Note: the PDK is modified. The flow below ran on ASAP7 with modified .lib files, in which the cells' delays, pin capacitances and power were randomly rescaled. The results are therefore not those of the original ASAP7. The other PDK files (.lef, .gds, wire RC) are unchanged.

## config.mk

```make
export PLATFORM = asap7
export DESIGN_NAME = hazard_ctrl
export DESIGN_NICKNAME = d
export VERILOG_FILES = /design/src/rtl/hazard_ctrl.sv
export SDC_FILE = /design/constraint.sdc
export NUM_CORES = 1
export LEC_CHECK = 0
export BUFFER_PORTS_ARGS = -buffer_cell BUFx2_ASAP7_75t_R
export CAP_MARGIN = 0
export CORE_MARGIN = 1
export CORE_UTILIZATION = 58
export CORNER = TC
export DETAILED_ROUTE_END_ITERATION = 8
export PLACE_DENSITY = 0.85
export SYNTH_ARGS = -nofsm -noshare
export SYNTH_HDL_FRONTEND = slang
export SYNTH_SLANG_ARGS = --single-unit
export TC_NLDM_LIB_FILES = /design/modified/asap7sc7p5t_AO_RVT_TT_nldm_211120.lib /design/modified/asap7sc7p5t_INVBUF_RVT_TT_nldm_220122.lib /design/modified/asap7sc7p5t_OA_RVT_TT_nldm_211120.lib /design/modified/asap7sc7p5t_SIMPLE_RVT_TT_nldm_211120.lib /design/modified/asap7sc7p5t_SEQ_RVT_TT_nldm_220123.lib
```

## constraint.sdc

```tcl
# times in ps, capacitances in fF
create_clock -name clk -period 400 [get_ports clk]
set_input_delay 40 -clock clk [delete_from_list [all_inputs] [get_ports clk]]
set_output_delay 40 -clock clk [all_outputs]
set_load 5 [all_outputs]
```

## src/rtl/hazard_ctrl.sv

```systemverilog
// hazard_ctrl: scoreboard-based stall/bubble/flush control with a HALT drain FSM.
// Define HAZARD_CTRL_FORWARD_EN to stall only on load-use against the EX entry.
module hazard_ctrl #(
  parameter int DRAIN_CYCLES = 3
) (
  input  logic       clk,
  input  logic       rst,
  input  logic       id_valid,
  input  logic       id_rs_used,
  input  logic       id_rt_used,
  input  logic [2:0] id_rs,
  input  logic [2:0] id_rt,
  input  logic       id_wr_en,
  input  logic [2:0] id_wr,
  input  logic       id_is_load,
  input  logic       id_halt,
  input  logic       ex_pcsel,
  output logic       stall,
  output logic       bubble,
  output logic       flush,
  output logic       halted,
  output logic [1:0] state
);
  typedef enum logic [1:0] {RUN = 2'd0, DRAIN = 2'd1, HALTED = 2'd2} state_t;
  state_t cur, nxt;
  logic [2:0] cnt, cntNxt, sbValid, sbLoad, match;
  logic [2:0][2:0] sbReg;
  logic hazard, unusedBits;
  // entry 0 = EX, 1 = MEM, 2 = WB
  always_comb begin
    match = '0;
    for (int i = 0; i < 3; i++)
      match[i] = sbValid[i] & ((id_rs_used & (sbReg[i] == id_rs)) | (id_rt_used & (sbReg[i] == id_rt)));
  end
`ifdef HAZARD_CTRL_FORWARD_EN
  assign hazard = id_valid & match[0] & sbLoad[0];
`else
  assign hazard = id_valid & |match;
`endif
  assign unusedBits = ^{sbLoad, match};
  always_comb begin
    nxt = cur;
    cntNxt = cnt;
    flush = 1'b0;
    stall = 1'b1;
    bubble = 1'b1;
    if (cur == RUN) begin
      flush = ex_pcsel;
      stall = hazard & ~ex_pcsel;
      bubble = stall | ex_pcsel;
      cntNxt = '0;
      nxt = (id_valid & id_halt & ~stall & ~ex_pcsel) ? DRAIN : RUN;
    end else if (cur == DRAIN) begin
      cntNxt = cnt + 3'd1;
      nxt = (cnt == 3'(DRAIN_CYCLES - 1)) ? HALTED : DRAIN;
    end
    if (!rst) begin
      flush = 1'b0;
      stall = 1'b0;
      bubble = 1'b0;
    end
  end
  always_ff @(posedge clk or negedge rst)
    if (!rst) begin
      cur <= RUN;
      cnt <= '0;
      sbValid <= '0;
      sbReg <= '0;
      sbLoad <= '0;
    end else begin
      cur <= nxt;
      cnt <= cntNxt;
      sbValid <= {sbValid[1:0], id_valid & id_wr_en & ~bubble};
      sbReg <= {sbReg[1:0], id_wr};
      sbLoad <= {sbLoad[1:0], id_is_load};
    end
  assign halted = cur == HALTED;
  assign state = cur;
endmodule

```

## asap7_excerpts/config.mk

```make
# From asap7/config.mk (excerpt)
# A value set with ?= is a default, which the design's own settings replace.
export DONT_USE_CELLS          = *x1p*_ASAP7* *xp*_ASAP7*
export DONT_USE_CELLS          += SDF* ICG*
export PLACE_DENSITY ?= 0.60
export MIN_ROUTING_LAYER       ?= M2
export MIN_CLK_ROUTING_LAYER   ?= M4
export MAX_ROUTING_LAYER       ?= M7
```

## asap7_excerpts/tech.lef

```lef
# From asap7/lef/asap7_tech_1x_201209.lef (excerpt)
LAYER M1
  TYPE ROUTING ;
  DIRECTION VERTICAL ;
  PITCH 0.036 ;
  WIDTH 0.018 ;
END M1
LAYER M2
  TYPE ROUTING ;
  DIRECTION HORIZONTAL ;
  WIDTH 0.018 ;
  PITCH 0.045 0.036 ;
END M2
LAYER M3
  TYPE ROUTING ;
  DIRECTION VERTICAL ;
  PITCH 0.036 ;
  WIDTH 0.018 ;
END M3
LAYER M4
  TYPE ROUTING ;
  DIRECTION HORIZONTAL ;
  PITCH 0.048 ;
  WIDTH 0.024 ;
END M4
LAYER M5
  TYPE ROUTING ;
  DIRECTION VERTICAL ;
  PITCH 0.048 ;
  WIDTH 0.024 ;
END M5
LAYER M6
  TYPE ROUTING ;
  DIRECTION HORIZONTAL ;
  PITCH 0.064 ;
  WIDTH 0.032 ;
END M6
LAYER M7
  TYPE ROUTING ;
  DIRECTION VERTICAL ;
  PITCH 0.064 ;
  WIDTH 0.032 ;
  TYPE ROUTING ;
  DIRECTION VERTICAL ;
END M7
# From asap7/lef/asap7sc7p5t_28_R_1x_220121a.lef (excerpt)
SITE asap7sc7p5t
  CLASS CORE ;
  SIZE 0.054 BY 0.270 ;
END asap7sc7p5t
```

## asap7_excerpts/setRC.tcl

```tcl
# From asap7/setRC.tcl (excerpt)
# kohm/um and fF/um, for estimates until the routed wires are extracted.
set_layer_rc -layer M2 -resistance 4.62311E-02 -capacitance 1.84542E-01
set_layer_rc -layer M3 -resistance 3.63251E-02 -capacitance 1.53955E-01
set_layer_rc -layer M4 -resistance 2.03083E-02 -capacitance 1.89434E-01
set_layer_rc -layer M5 -resistance 1.93005E-02 -capacitance 1.71593E-01
set_layer_rc -layer M6 -resistance 1.18619E-02 -capacitance 1.76146E-01
set_layer_rc -layer M7 -resistance 1.25311E-02 -capacitance 1.47030E-01
set_wire_rc -signal -resistance 3.23151E-02 -capacitance 1.73323E-01
set_wire_rc -clock -resistance 5.13971E-02 -capacitance 1.44549E-01
```

## asap7_excerpts/modified/cells.lib

```liberty
/* modified .lib (not the original values) */
/* Excerpt of the modified library that the flow read. It holds, for a selection of cell families,
   the type with the most instances after synthesis of run 1. Some cells of the worst setup path
   after synthesis of run 1 are included. Some of that path's arcs have their delay table, with only
   the index points near the path's slews and loads. Where several tables fit an arc's edges, the
   slowest sets its delay; tables that set no delay on this path are left out. The other tables are
   samples, cut to their first index points. Units and nominal conditions, the same in each file,
   are given once. Everything else is left out. */
/* /design/modified/asap7sc7p5t_AO_RVT_TT_nldm_211120.lib (modified) */
library (asap7sc7p5t_AO_RVT_TT_nldm_211120) {
  delay_model : table_lookup;
  capacitive_load_unit (1,ff);
  leakage_power_unit : "1pW";
  time_unit : "1ps";
  voltage_unit : "1V";
  nom_voltage : 0.7;
  lu_table_template (delay_template_7x7_x1) {
    variable_1 : input_net_transition;
    variable_2 : total_output_net_capacitance;
  }
  cell (AOI21x1_ASAP7_75t_R) {
    area : 0.11664;
    leakage_power () {
      value : 163.777;
    }
    pin (Y) {
      direction : output;
      function : "(!A1 * !B) + (!A2 * !B)";
      timing () {
        related_pin : "A1";
        timing_sense : negative_unate;
        timing_type : combinational;
        cell_rise (delay_template_7x7_x1) {
          index_1 ("5, 10, 20");
          index_2 ("0.36, 0.72");
          values ( \
            "5.26335, 6.24767", \
            "6.06675, 7.04173", \
            "7.26547, 8.43917" \
          );
        }
      }
    }
    pin (A1) {
      direction : input;
      capacitance : 1.02352;
    }
    pin (A2) {
      direction : input;
      capacitance : 0.886226;
    }
    pin (B) {
      direction : input;
      capacitance : 1.04362;
    }
  }
}
/* /design/modified/asap7sc7p5t_INVBUF_RVT_TT_nldm_220122.lib (modified) */
library (asap7sc7p5t_INVBUF_RVT_TT_nldm_211120) {
  lu_table_template (delay_template_7x7_x1) {
    variable_1 : input_net_transition;
    variable_2 : total_output_net_capacitance;
  }
  cell (BUFx2_ASAP7_75t_R) {
    area : 0.0729;
    leakage_power () {
      value : 132.333;
    }
    pin (Y) {
      direction : output;
      function : "A";
    }
    pin (A) {
      direction : input;
      capacitance : 0.416738;
    }
  }
  cell (BUFx6f_ASAP7_75t_R) {
    area : 0.1458;
    pin (Y) {
      direction : output;
      function : "A";
      timing () {
        related_pin : "A";
        timing_sense : positive_unate;
        timing_type : combinational;
        cell_fall (delay_template_7x7_x1) {
          index_1 ("5, 10, 20");
          index_2 ("2.88, 5.76");
          values ( \
            "11.5747, 13.2161", \
            "12.9106, 14.5534", \
            "15.5201, 17.1396" \
          );
        }
      }
    }
    pin (A) {
      direction : input;
      capacitance : 0.938239;
    }
  }
  cell (INVx1_ASAP7_75t_R) {
    area : 0.04374;
    leakage_power () {
      value : 64.4601;
    }
    pin (Y) {
      direction : output;
      function : "!A";
      timing () {
        related_pin : "A";
        timing_sense : negative_unate;
        timing_type : combinational;
        cell_rise (delay_template_7x7_x1) {
          index_1 ("5, 10, 20");
          index_2 ("0.72, 1.44, 2.88");
          values ( \
            "5.38758, 7.67618, 12.1489", \
            "6.7855, 9.0604, 13.5041", \
            "9.0427, 11.9095, 16.5084" \
          );
        }
      }
    }
    pin (A) {
      direction : input;
      capacitance : 0.51454;
    }
  }
}
/* /design/modified/asap7sc7p5t_OA_RVT_TT_nldm_211120.lib (modified) */
library (asap7sc7p5t_OA_RVT_TT_nldm_211120) {
  lu_table_template (delay_template_7x7_x1) {
    variable_1 : input_net_transition;
    variable_2 : total_output_net_capacitance;
  }
  cell (OA21x2_ASAP7_75t_R) {
    area : 0.10206;
    leakage_power () {
      value : 240.06;
    }
    pin (Y) {
      direction : output;
      function : "(A1 * B) + (A2 * B)";
      timing () {
        related_pin : "A2";
        timing_sense : positive_unate;
        timing_type : combinational;
        cell_fall (delay_template_7x7_x1) {
          index_1 ("5, 10, 20");
          index_2 ("1.44, 2.88");
          values ( \
            "14.2498, 16.3217", \
            "15.0677, 17.1464", \
            "16.958, 19.036" \
          );
        }
      }
    }
    pin (A1) {
      direction : input;
      capacitance : 0.532497;
    }
    pin (A2) {
      direction : input;
      capacitance : 0.561495;
    }
    pin (B) {
      direction : input;
      capacitance : 0.549748;
    }
  }
}
/* /design/modified/asap7sc7p5t_SIMPLE_RVT_TT_nldm_211120.lib (modified) */
library (asap7sc7p5t_SIMPLE_RVT_TT_nldm_211120) {
  lu_table_template (delay_template_7x7_x1) {
    variable_1 : input_net_transition;
    variable_2 : total_output_net_capacitance;
  }
  power_lut_template (power_template_7x7_x1) {
    variable_1 : input_transition_time;
    variable_2 : total_output_net_capacitance;
  }
  cell (AND4x1_ASAP7_75t_R) {
    area : 0.10206;
    leakage_power () {
      value : 103.183;
    }
    pin (Y) {
      direction : output;
      function : "(A * B * C * D)";
      timing () {
        related_pin : "D";
        timing_sense : positive_unate;
        timing_type : combinational;
        cell_fall (delay_template_7x7_x1) {
          index_1 ("5, 10");
          index_2 ("0.72, 1.44");
          values ( \
            "11.8154, 13.8558", \
            "13.132, 15.1767" \
          );
        }
      }
      internal_power () {
        related_pin : "D";
        rise_power (power_template_7x7_x1) {
          index_1 ("5, 10, 20");
          index_2 ("0.72, 1.44, 2.88");
          values ( \
            "0.0956356, 0.0990217, 0.103446", \
            "0.0926141, 0.0959057, 0.100256", \
            "0.0885776, 0.0917221, 0.0959376" \
          );
        }
      }
    }
    pin (A) {
      direction : input;
      capacitance : 0.541104;
    }
    pin (B) {
      direction : input;
      capacitance : 0.502794;
    }
    pin (C) {
      direction : input;
      capacitance : 0.499867;
    }
    pin (D) {
      direction : input;
      capacitance : 0.516679;
    }
  }
  cell (NAND2x1_ASAP7_75t_R) {
    area : 0.08748;
    leakage_power () {
      value : 149.626;
    }
    pin (Y) {
      direction : output;
      function : "(!A) + (!B)";
      timing () {
        related_pin : "A";
        timing_sense : negative_unate;
        timing_type : combinational;
        cell_rise (delay_template_7x7_x1) {
          index_1 ("5, 10");
          index_2 ("0.72, 1.44");
          values ( \
            "6.22626, 8.00478", \
            "7.2555, 9.0924" \
          );
        }
      }
    }
    pin (A) {
      direction : input;
      capacitance : 0.802048;
    }
    pin (B) {
      direction : input;
      capacitance : 0.802168;
    }
  }
  cell (NOR2x1_ASAP7_75t_R) {
    area : 0.08748;
    leakage_power () {
      value : 137.045;
    }
    pin (Y) {
      direction : output;
      function : "(!A * !B)";
      timing () {
        related_pin : "A";
        timing_sense : negative_unate;
        timing_type : combinational;
        cell_rise (delay_template_7x7_x1) {
          index_1 ("5, 10, 20");
          index_2 ("0.72, 1.44");
          values ( \
            "7.40693, 9.64603", \
            "8.60691, 10.8637", \
            "10.5121, 13.0233" \
          );
        }
      }
    }
    pin (A) {
      direction : input;
      capacitance : 0.831129;
    }
    pin (B) {
      direction : input;
      capacitance : 0.844259;
    }
  }
  cell (OR4x1_ASAP7_75t_R) {
    area : 0.10206;
    leakage_power () {
      value : 97.7096;
    }
    pin (Y) {
      direction : output;
      function : "(A) + (B) + (C) + (D)";
      timing () {
        related_pin : "C";
        timing_sense : positive_unate;
        timing_type : combinational;
        cell_fall (delay_template_7x7_x1) {
          index_1 ("5, 10, 20");
          index_2 ("0.72, 1.44");
          values ( \
            "36.6926, 40.8377", \
            "37.7625, 41.9147", \
            "39.8246, 43.9922" \
          );
        }
      }
    }
    pin (A) {
      direction : input;
      capacitance : 0.465016;
    }
    pin (B) {
      direction : input;
      capacitance : 0.430447;
    }
    pin (C) {
      direction : input;
      capacitance : 0.427266;
    }
    pin (D) {
      direction : input;
      capacitance : 0.442441;
    }
  }
  cell (TIEHIx1_ASAP7_75t_R) {
    area : 0.04374;
    leakage_power () {
      value : 1.04343;
    }
    pin (H) {
      direction : output;
      function : "1";
    }
  }
  cell (XOR2x2_ASAP7_75t_R) {
    area : 0.16038;
    leakage_power () {
      value : 320.655;
    }
    pin (Y) {
      direction : output;
      function : "(A * !B) + (!A * B)";
      timing () {
        related_pin : "A";
        timing_sense : positive_unate;
        timing_type : combinational;
        when : "!B";
        cell_fall (delay_template_7x7_x1) {
          index_1 ("20, 40");
          index_2 ("1.44, 2.88");
          values ( \
            "29.2248, 32.6568", \
            "35.4247, 38.8588" \
          );
        }
      }
      internal_power () {
        related_pin : "B";
        when : "!A";
        rise_power (power_template_7x7_x1) {
          index_1 ("5, 10");
          index_2 ("1.44, 2.88, 5.76");
          values ( \
            "0.255496, 0.263486, 0.273701", \
            "0.25188, 0.260312, 0.270668" \
          );
        }
      }
    }
    pin (A) {
      direction : input;
      capacitance : 0.782711;
    }
    pin (B) {
      direction : input;
      capacitance : 0.826226;
    }
  }
}
/* /design/modified/asap7sc7p5t_SEQ_RVT_TT_nldm_220123.lib (modified) */
library (asap7sc7p5t_SEQ_RVT_TT_nldm_220123) {
  lu_table_template (delay_template_7x7) {
    variable_1 : input_net_transition;
    variable_2 : total_output_net_capacitance;
  }
  power_lut_template (passive_power_template_7x1) {
    variable_1 : input_transition_time;
  }
  cell (DFFASRHQNx1_ASAP7_75t_R) {
    area : 0.37908;
    leakage_power () {
      value : 458.802;
    }
    pin (QN) {
      direction : output;
      function : "IQN";
      timing () {
        related_pin : "CLK";
        timing_sense : non_unate;
        timing_type : rising_edge;
        cell_fall (delay_template_7x7) {
          index_1 ("5, 10");
          index_2 ("0.72, 1.44, 2.88");
          values ( \
            "32.4361, 36.0425, 41.674", \
            "33.4972, 37.1119, 42.7461" \
          );
        }
      }
    }
    pin (CLK) {
      direction : input;
      capacitance : 0.356432;
      internal_power () {
        when : "(!D * !RESETN * !SETN * !QN)";
        rise_power (passive_power_template_7x1) {
          index_1 ("5, 10, 20");
          values ( \
            "0.202931, 0.200722, 0.197013" \
          );
        }
      }
    }
    pin (D) {
      direction : input;
      capacitance : 0.432493;
    }
    pin (RESETN) {
      direction : input;
      capacitance : 0.569638;
    }
    pin (SETN) {
      direction : input;
      capacitance : 0.831176;
    }
    ff (IQN,IQNN) {
      clear : "!SETN";
      clocked_on : "CLK";
      next_state : "!D";
      preset : "!RESETN";
    }
  }
}
```

Results with the modified .lib:
# == The excerpt's cells in the synthesized netlist of run 1 ==
# synth_cell_usage
lib_cell,count,total_area_um2
XOR2x2,18,2.887
INVx1,18,0.787
DFFASRHQNx1,17,6.444
AND4x1,9,0.919
OA21x2,6,0.612
OR4x1,4,0.408
AOI21x1,2,0.233
NAND2x1,2,0.175
BUFx2,2,0.146
BUFx6f,1,0.146
NOR2x1,1,0.087
TIEHIx1,1,0.044
types not in the excerpt (8),9,0.962
total,90,13.851

# == Slew, load and delay along the worst setup path after synthesis of run 1 ==
# No wires, ideal clock.
# synth_launch
kind,register to output
launch_clk_at_ps,0.0
# synth_arcs
lib_cell,pins,edge_in_out,input_slew_ps,load_fF,arc_delay_ps,out_arrival_ps
DFFASRHQNx1,CLK -> QN,rise -> fall,0.0,2.08,37.5,37.5
XOR2x2,A -> Y,fall -> fall,20.1,0.50,27.0,64.5
AND4x1,D -> Y,fall -> fall,8.3,0.56,12.2,76.7
OA21x2,A2 -> Y,fall -> fall,5.6,1.30,14.1,90.9
OR4x1,C -> Y,fall -> fall,6.5,1.20,39.8,130.7
OA211x2,B -> Y,fall -> fall,17.9,0.94,22.8,153.5
BUFx6f,A -> Y,fall -> fall,8.3,5.00,13.7,167.2
# synth_capture
arrival_ps,167.2
required_time_ps,360.0
path_slack_ps,192.8

Results with the modified .lib:
==> metrics.txt, run 1 <==
GPL Wtd Cong=0.502; f_max=3960 MHz; post-place instance area=16.9 sq um; grt total ovfl=0; Final Routed Wirelength=207 um; slowest CP cell=DFFASRHQNx1; XOR/XNOR Fraction of Synth Area=20.8%; crit path cell chain=XOR2x2 > AND4x1 > OA21x2 > OR4x1 > OA211x2 > BUFx2; combinational family with the most area after synthesis=XOR/XNOR gates; setup violators final=0; Ports=24; routed via count=875; cts repair resizes=0; Final Util=76.9%; vias in the first global route=882; Post-DP HPWL=175 um; Post-Syn Area per Cell=0.154 sq um; Nets=148; Setup Crit Path Kind=reg -> out; 1st-pass router iterations=2; Distinct cells, synth=20; Max stage delay on crit path=43 ps; mapped cell area=13.9 sq um; synth top area cells=DFFASRHQNx1, XOR2x2, AND4x1; register area share after synthesis=46.5%; Die H=6.89 um; Worst-Skew Late Latency=30 ps; Initial Utilization=62.1%; pwr dens=4350 mW/mm^2; drt via density=5.37; Syn-to-layout area delta=23.8%; overall global routing resource usage=5.85%; Min Hold Slack=11.6 ps; CP Launch Point=sbReg[0]; simple-gate share of the synthesized area=14.2%; wire length per cell=1.27 um; Routed Antenna Nets=0; period utilization=63.1%; final hold viol count=0; Remaining DRCs=0; Placed Cells=159; share of cells above drive strength 1=41.9%; Req. time, crit path=360 ps; commonest non-fill, non-tap cell in the layout=BUFx2; port buffer count=22; maxcap violations=0; chip width=6.89 um; Adder-Cell Fraction of Synth Area=0%; fin crit period=252 ps; Hold Crit Class=in -> reg; Yosys warning total=1; FP Rows=17; Post-CTS Setup Inserts=0; TritonCTS Buffers=3; clock sinks=17; CTS Hold Buffers Added=0; Slew HR=84.0%; Seq cells post-synth=17; Fin Setup TNS=0 ps; most frequent cells in the layout=BUFx2, INVx1, XOR2x2; CTS tree=built; total power=0.0746 mW; max-slew violations=0; R2R Setup Slk=238 ps; Crit Path Max Fanout=3; Yosys top cell by area=DFFASRHQNx1; deepest clock path buffer count=2; largest net degree at the start of global routing=22; Final Cell Area=17.1 sq um; Die Area=47.4 sq um; PnR worst setup slack=148 ps; Hold Startpoint=id_wr[0]; Setup WS pre-CTS=171 ps; compound-gate portion of the synthesized area=10.3%; crit path DAT=212 ps; Gate Count Post-Synth=90; critical path startpoint category=register; H-tree Lvls=1; status=completed; Non-Filler Instances=163; Leak=15.0 nW; placeable core region=22.3 sq um; drt initial violations=28; first-pass GRT wire length=353 um; Setup crit end kind=primary output; Antenna diodes=0; CTS root buf=BUFx2; reg2reg start=sbReg[0]; Least-Margin Pin Slew=51.3 ps; Fin Clk Skew=2.10 ps; Synth top area share=46.5%; clock transition at the registers of the reported paths=18 ps; worst vdd ir=0.00224 V; RSZ-0062 raised after global routing=false
==> worst paths after layout <==
| check | end | cells past startpoint |
|---|---|---|
| worst min register to register | sbValid[2] | 1 |
| worst max-delay path | bubble | 6 |
| min in group asynchronous | cnt[2] | 1 |
| max in group asynchronous | sbReg[7] | 1 |
| worst max register to register | sbValid[0] | 5 |
| worst min-delay path | sbReg[0] | 1 |
==> area by class of cell <==
type                       instances  area [sq um]
inverter                          18         0.787
tie                               17         0.744
timing repair buffer              22          1.60
sequential                        17          6.44
tap                               34         0.991
clock buffer                       4         0.292
multi-input combinational         51          6.28
fill                             113          5.16
==> cells in the mapped netlist <==
cell         count
INVx1           18
XOR2x2          18
DFFASRHQNx1     17
AND4x1           9
OA21x2           6
OR4x1            4
AO21x1           2
AOI21x1          2
BUFx2            2
NAND2x1          2
AND2x2           1
AND3x1           1
AOI211x1         1
BUFx6f           1
NOR2x1           1
OA211x2          1
OAI21x1          1
OR2x2            1
OR4x2            1
TIEHIx1          1
==> sequential cells by signal (all words and copies together), names as in the netlist <==
name and cells:
state 2, sbReg 9, cnt 3, sbValid 3
==> layer usage <==
layer	global-route usage (%)	routed length, um	up-vias
M1	-	-	352
M2	11.4	71	447
M3	11.1	99	61
M4	2.32	20	15
M5	4.29	15	0
M6	0	0	0
M7	0	0	-
==> power by group <==
group	leakage (nW)	switching (mW)	internal (mW)
clock	0.265	0.0122	0.0126
combinational	10.0	0.00649	0.0124
sequential	4.74	0.00132	0.0296
==> critical path: cells and delay by family, from the launching register on <==
family                 cells  cell delay, ps
AO/OA/AOI/OAI              2              37
XOR/XNOR                   1              28
buffers and inverters      1              19
flip-flops                 1              43
AND/OR/NAND/NOR            2              54
==> kinds of logic after synthesis <==
| family | after synthesis |
|---|---|
| other cells | 1 |
| simple gates | 20 |
| xor+xnor | 18 |
| flops | 17 |
| buf+inv | 21 |
| compound gates | 13 |
No activity file was read; power rests on OpenSTA's default activity.
==> run 2, diff against run 1 <==
- ABC_AREA: default -> 1
- CORE_UTILIZATION: 58 -> 50
- PLACE_DENSITY: 0.85 -> 0.77
- clock period: 400 -> 225 ps (I/O delays scaled with it)
Results with the modified .lib:
==> run 2 against run 1 <==
Effect of this change:
- area after synthesis increased by 27%
- critical path type unchanged
- total power increased to 3.3 times the previous value
- highest routed layer unchanged
- sequential share of layout area decreased by 6.7 points
- critical endpoint unchanged
- clock skew increased by 0.65 ps
==> metrics.txt, run 2 <==
ys flop type=DFFASRHQNx1 (unchanged); drt initial violations=29 (was 28); most frequent cells in the layout=NAND2x1, BUFx2, INVx1, DFFASRHQNx1, TIEHIx1 (was BUFx2, INVx1, XOR2x2); vias in the first global route=1223 (was 882); 1st-pass router iterations=2 (unchanged); FP Rows=21 (was 17); total power=0.244 mW (was 0.0746 mW); synth top area cells=DFFASRHQNx1, NAND2x1, OAI21x1 (was DFFASRHQNx1, XOR2x2, AND4x1); Leak=17.2 nW (was 15.0 nW); Yosys top cell by area=DFFASRHQNx1 (unchanged); placeable core region=33.4 sq um (was 22.3 sq um); RSZ-0062 raised after global routing=false (unchanged); Synth top cells by count=NAND2x1, DFFASRHQNx1, INVx1 (was INVx1, XOR2x2, DFFASRHQNx1); GPL Wtd Cong=0.512 (was 0.502); M2 usage=13.0% (was 11.4%); commonest non-fill, non-tap cell in the layout=NAND2x1 (was BUFx2); setup violators final=0 (unchanged); maxcap violations=0 (unchanged); Synth top area share=36.7% (was 46.5%); final hold viol count=0 (unchanged); critical path startpoint category=register (unchanged); Hold Crit Class=in -> reg (unchanged); Worst-Skew Late Latency=30 ps (about the same); crit path DAT=176 ps (was 212 ps); deepest clock path buffer count=2 (unchanged); f_max=5050 MHz; reg2reg start=state[1] (was sbReg[0]); cts repair resizes=0 (unchanged); CTS tree=built (unchanged); max-slew violations=0 (unchanged); Synth async-reset ratio=100% (unchanged); CP Launch Point=sbReg[7] (was sbReg[0]); register area share after synthesis=36.7% (was 46.5%); registers with the most flip-flops=sbReg x9, cnt x3, sbValid x3 (unchanged); Die Area=62.8 sq um (was 47.4 sq um); Ports=24 (unchanged); Final Routed Wirelength=268 um (was 207 um); grt total ovfl=0 (unchanged); Slew HR=84.1% (was 84.0%); Gate Count Post-Synth=141 (was 90); global route hottest layer=M2 (unchanged); DR WL M4=26 um (was 20 um); Die H=7.92 um (was 6.89 um); M3 wire length=133 um (was 99 um); Setup Crit Path Kind=reg -> out (unchanged); largest net degree at the start of global routing=20 (was 22); wire length per cell=1.20 um (was 1.27 um); Antenna diodes=0 (unchanged); Hold Path Depth=2 (was 1); reg2reg path depth=5 (unchanged); overall global routing resource usage=6.19% (was 5.85%); PnR worst setup slack=26.8 ps (was 148 ps); M4 Resource Use GR=2.82% (was 2.32%); drt via density=5.18 (was 5.37); period utilization=88.1%; Post-CTS Setup Inserts=0 (unchanged); Nets=200 (was 148); fin crit period=198 ps; H-tree Lvls=1 (unchanged); Yosys warning total=1 (unchanged); Remaining DRCs=0 (unchanged); Least-Margin Pin Slew=51.0 ps (was 51.3 ps); status=completed (unchanged); Syn-to-layout area delta=19.0% (was 23.8%); Reg with most FFs=sbReg (unchanged); Fin Clk Skew=2.76 ps (was 2.10 ps); Setup crit end kind=primary output (unchanged); Distinct cells, synth=21 (was 20); Initial Utilization=52.6% (was 62.1%); M3 usage=12.8% (was 11.1%); Crit Path Max Fanout=3 (unchanged); TritonCTS Buffers=3 (unchanged); Fillers=192 (was 113); Setup WS pre-CTS=61.6 ps (was 171 ps); clock transition at the registers of the reported paths=21 ps (was 18 ps); R2R Setup Slk=83 ps (was 238 ps); Post-DP HPWL=228 um (was 175 um); Routed Antenna Nets=0 (unchanged); Req. time, crit path=203 ps (was 360 ps); Fin Setup TNS=0 ps (unchanged); chip width=7.92 um (was 6.89 um); share of cells above drive strength 1=26.5% (was 41.9%); routed via count=1156 (was 875); pwr dens=11700 mW/mm^2 (was 4350 mW/mm^2); worst vdd ir=0.00776 V (was 0.00224 V); port buffer count=22 (unchanged); most frequent cell after synthesis=NAND2x1; worst hold endpoint=sbReg[1] (was sbReg[0]); clock sinks=17 (unchanged); mapped cell area=17.5 sq um (was 13.9 sq um); Seq cells post-synth=17 (unchanged); CTS root buf=BUFx2 (unchanged); Largest register FFs=9 (unchanged); first-pass GRT wire length=486 um (was 353 um); Min Hold Slack=4.51 ps (was 11.6 ps); Post-Syn Area per Cell=0.124 sq um (was 0.154 sq um); Hold Startpoint=id_wr[1] (was id_wr[0]); WL M2=97 um (was 71 um); RR Endpoint=cnt[2] (was sbValid[0])
run 2: worst max-delay path: stages, from the launching register on:
cell	delay [ps]
DFFASRHQNx1	43
INVx1	13
NAND2x1	6
NAND2x1	7
NAND2x1	5
NOR2x1	7
OAI21x1	7
NAND3x1	13
AOI21x1	9
OAI21x1	11
BUFx2	21
run 2: repair_timing:
action / 4_1_cts / 5_1_grt
hold buffers: 4 / 0
endpoints found under the setup margin: 0 / 0
hold endpoints to repair: 10 / 0
run 2: cell type report:
class                   instances  area (sq um)  share of cell area (%)
well taps                      42          1.22                    5.87
clock inverters                 1        0.0583                   0.279
inverters                      29          1.55                    7.40
clock buffers                   3         0.219                    1.05
tie cells                      17         0.744                    3.56
multi-input cells              88          8.75                    41.9
repair buffers                 26          1.90                    9.08
flip-flops and latches         17          6.44                    30.9
run 2: where the power goes:
group / internal [mW] / leakage, nW / total, mW / switching, mW
Clock: 0.0181 / 0.263 / 0.0421 / 0.0241
Sequential: 0.0676 / 4.58 / 0.0852 / 0.0176
Combinational: 0.0470 / 12.4 / 0.117 / 0.0696
Total: 0.133 / 17.2 / 0.244 / 0.111
run 2: per-stage QoR:
step | std cells | util (%) | instance area (sq um)
global route | 223 | 62.6 | 20.9
CTS | 223 | 62.6 | 20.9
global placement | 215 | 60.9 | 20.3
floorplan | 157 | - | 18.2
finish | 223 | 62.6 | 20.9
detailed placement | 215 | 60.9 | 20.3
run 2: cells by family (layout without fill, tap and decap cells):
kind of cell           after synthesis  count (layout)  share of synthesized area, %
buffers and inverters               35              59                          13.1
other                                1              17                         0.249
AND/OR/NAND/NOR                     69              69                          37.7
flip-flops                          17              17                          36.7
AO/OA/AOI/OAI                       19              19                          12.2
run 2: metal layers:
| metal | up-vias | part of all wire [%] |
|---|---|---|
| M2 | 610 | 36 |
| M1 | 476 | - |
| M6 | 0 | 0 |
| M7 | - | 0 |
| M4 | 12 | 9.7 |
| M3 | 58 | 50 |
| M5 | 0 | 3.7 |
run 2: how the worst max path moves through the flow:
stage / slack, ps / end / cells past startpoint
2_1_floorplan: 82 / bubble / 9
3_3_place_gp: 64 / bubble / 10
3_5_place_dp: 62 / bubble / 10
4_1_cts: 27 / bubble / 10
5_1_grt: 18 / bubble / 10
6_report: 27 / bubble / 10
==> run 3, diff against run 2 <==
- CORE_UTILIZATION: 50 -> 52
- CTS_BUF_LIST: default -> BUFx4_ASAP7_75t_R
- PLACE_DENSITY: 0.77 -> 0.79
Results with the modified .lib:
==> run 3 against run 2 <==
Effect of this change:
- global-route usage down 0.11 points
- wire length is 1.5% higher
- combinational power barely moved
- non-clock buffer count is 1 higher
- first-iteration DRC count shrank 76%
- sequential cell count did not move
- total power up 6.0%
- utilization grew 1.7 points
- maximum frequency is 0.60% lower
- via count is 1.6% higher
- die area down 2.9%
- largest power group unchanged
==> metrics.txt, run 3 (synthesized netlist as in run 2, its figures left out) <==
status=completed (unchanged); total power=0.259 mW (was 0.244 mW); reg2reg start=state[1] (unchanged); R2R Setup Slk=82 ps (was 83 ps); max-slew violations=0 (unchanged); first-pass GRT wire length=457 um (was 486 um); pwr dens=12300 mW/mm^2 (was 11700 mW/mm^2); drt initial violations=7 (was 29); vias in the first global route=1162 (was 1223); Antenna diodes=0 (unchanged); Final Routed Wirelength=272 um (was 268 um); CP Launch Point=sbReg[7] (unchanged); RR Endpoint=cnt[2] (unchanged); Setup Crit Path Kind=reg -> out (unchanged); worst vdd ir=0.00496 V (was 0.00776 V); largest net degree at the start of global routing=20 (unchanged); crit path DAT=177 ps (was 176 ps); Fin Clk Skew=1.28 ps (was 2.76 ps); Worst-Skew Late Latency=35 ps (was 30 ps); Slew HR=83.3% (was 84.1%); H-tree Lvls=1 (unchanged); Req. time, crit path=203 ps (about the same); Most Frequent Cell on Critical Path=NAND2x1 (unchanged); setup violators final=0 (unchanged); period utilization=88.6% (was 88.1%); Syn-to-layout area delta=19.9% (was 19.0%); Remaining DRCs=0 (unchanged); TritonCTS Buffers=3 (unchanged); Die Area=60.9 sq um (was 62.8 sq um); critical path startpoint category=register (unchanged); clock transition at the registers of the reported paths=14 ps (was 21 ps); cell depth of the worst setup path=10 (unchanged); overall global routing resource usage=6.09% (was 6.19%); maxcap violations=0 (unchanged); Setup crit end kind=primary output (unchanged); drt via density=5.25 (was 5.18); Reg with most FFs=sbReg (unchanged); f_max=5020 MHz (was 5050 MHz); RSZ-0062 raised after global routing=false (unchanged); fin crit period=199 ps (was 198 ps); FP Rows=21 (unchanged); CP top delay family=flip-flops (unchanged); most frequent cells in the layout=NAND2x1, BUFx2, INVx1, DFFASRHQNx1, TIEHIx1 (unchanged); Initial Utilization=53.5% (was 52.6%); crit path cell chain=INVx1 > NAND2x1 > NAND2x1 > NAND2x1 > NOR2x1 > OAI21x1 > NAND3x1 > AOI21x1 > OAI21x1 > BUFx2 (unchanged); Least-Margin Pin Slew=53.4 ps (was 51.0 ps); Post-CTS Setup Inserts=0 (unchanged); Hold Crit Class=in -> reg (unchanged); commonest non-fill, non-tap cell in the layout=NAND2x1 (unchanged); Critical Path Sink=bubble (unchanged); Max stage delay on crit path=41 ps (was 43 ps); Crit path buffers/inverters=2 (unchanged); 1st-pass router iterations=2 (unchanged); CTS tree=built (unchanged); Leak=17.4 nW (was 17.2 nW); grt total ovfl=0 (unchanged); wire length per cell=1.21 um (was 1.20 um); chip width=7.81 um (was 7.92 um); clock sinks=17 (unchanged); share of cells above drive strength 1=26.9% (was 26.5%); GPL Wtd Cong=0.516 (was 0.512); port buffer count=22 (unchanged); CTS root buf=BUFx4 (was BUFx2); reg2reg path depth=5 (unchanged); Crit Path Max Fanout=3 (unchanged); placeable core region=32.8 sq um (was 33.4 sq um); Fin Setup TNS=0 ps (unchanged); Nets=201 (was 200); slowest CP cell=DFFASRHQNx1 (unchanged); Routed Antenna Nets=0 (unchanged); registers with the most flip-flops=sbReg x9, cnt x3, sbValid x3 (unchanged); final hold viol count=0 (unchanged); cts repair resizes=0 (unchanged); Ports=24 (unchanged); routed via count=1175 (was 1156); Post-DP HPWL=224 um (was 228 um); deepest clock path buffer count=2 (unchanged); Largest register FFs=9 (unchanged); Die H=7.81 um (was 7.92 um)
-- run 3: changes by cell type in the layout (fill, tap and decap cells not counted), sizes merged --
| cell | change |
|---|---|
| BUF | +1 |
-- run 3: repair_timing --
action | in CTS | in global routing
hold buffers | 4 | 1
hold endpoints to repair | 20 | 1
endpoints found under the setup margin | 0 | 0
-- run 3: per-stage QoR --
stage               instance area (sq um)  setup slack [ps]  hold slack [ps]  utilization (%)  std cells
global placement                     20.3              65.2             27.1             62.0        215
CTS                                  21.0              23.9            0.655             64.0        223
detailed placement                   20.3              63.4             27.2             62.0        215
global route                         21.0              17.2            0.219             64.2        224
floorplan                            18.2              81.8             9.38                -        157
finish                               21.0              25.6             1.15             64.2        224
-- run 3: final cells by class --
type,count,area (sq um)
Inverter,29,1.55
Sequential cell,17,6.44
Clock buffer,3,0.306
Timing Repair Buffer,27,1.97
Tie cell,17,0.744
Clock inverter,1,0.0583
Tap cell,42,1.22
Fill cell,192,11.7
Multi-Input combinational cell,88,8.75
-- run 3: how the worst min path moves through the flow --
| stage | startpoint | endpoint | slack [ps] | cells past startpoint |
|---|---|---|---|---|
| 4_1_cts | id_wr[1] | sbReg[1] | 0.7 | 2 |
| 3_5_place_dp | id_wr[1] | sbReg[1] | 27 | 1 |
| 6_report | id_wr[1] | sbReg[1] | 1 | 2 |
| 5_1_grt | id_wr[1] | sbReg[1] | 0.2 | 2 |
| 2_1_floorplan | rst | cnt[0] | 9 | 0 |
| 3_3_place_gp | id_wr[2] | sbReg[2] | 27 | 1 |
-- run 3: layer usage --
metal	GRT usage, %	wire length, um	share of wire, %
M2	11.9	91	33
M3	12.7	141	52
M4	2.50	27	9.9
M5	2.81	12	4.4
M6	0	0	0
M7	0	0	0
-- run 3: power by group --
| group | switching, mW | internal, mW | total, mW |
|---|---|---|---|
| Clock | 0.0243 | 0.0308 | 0.0551 |
| Combinational | 0.0700 | 0.0473 | 0.117 |
| Sequential | 0.0183 | 0.0679 | 0.0862 |
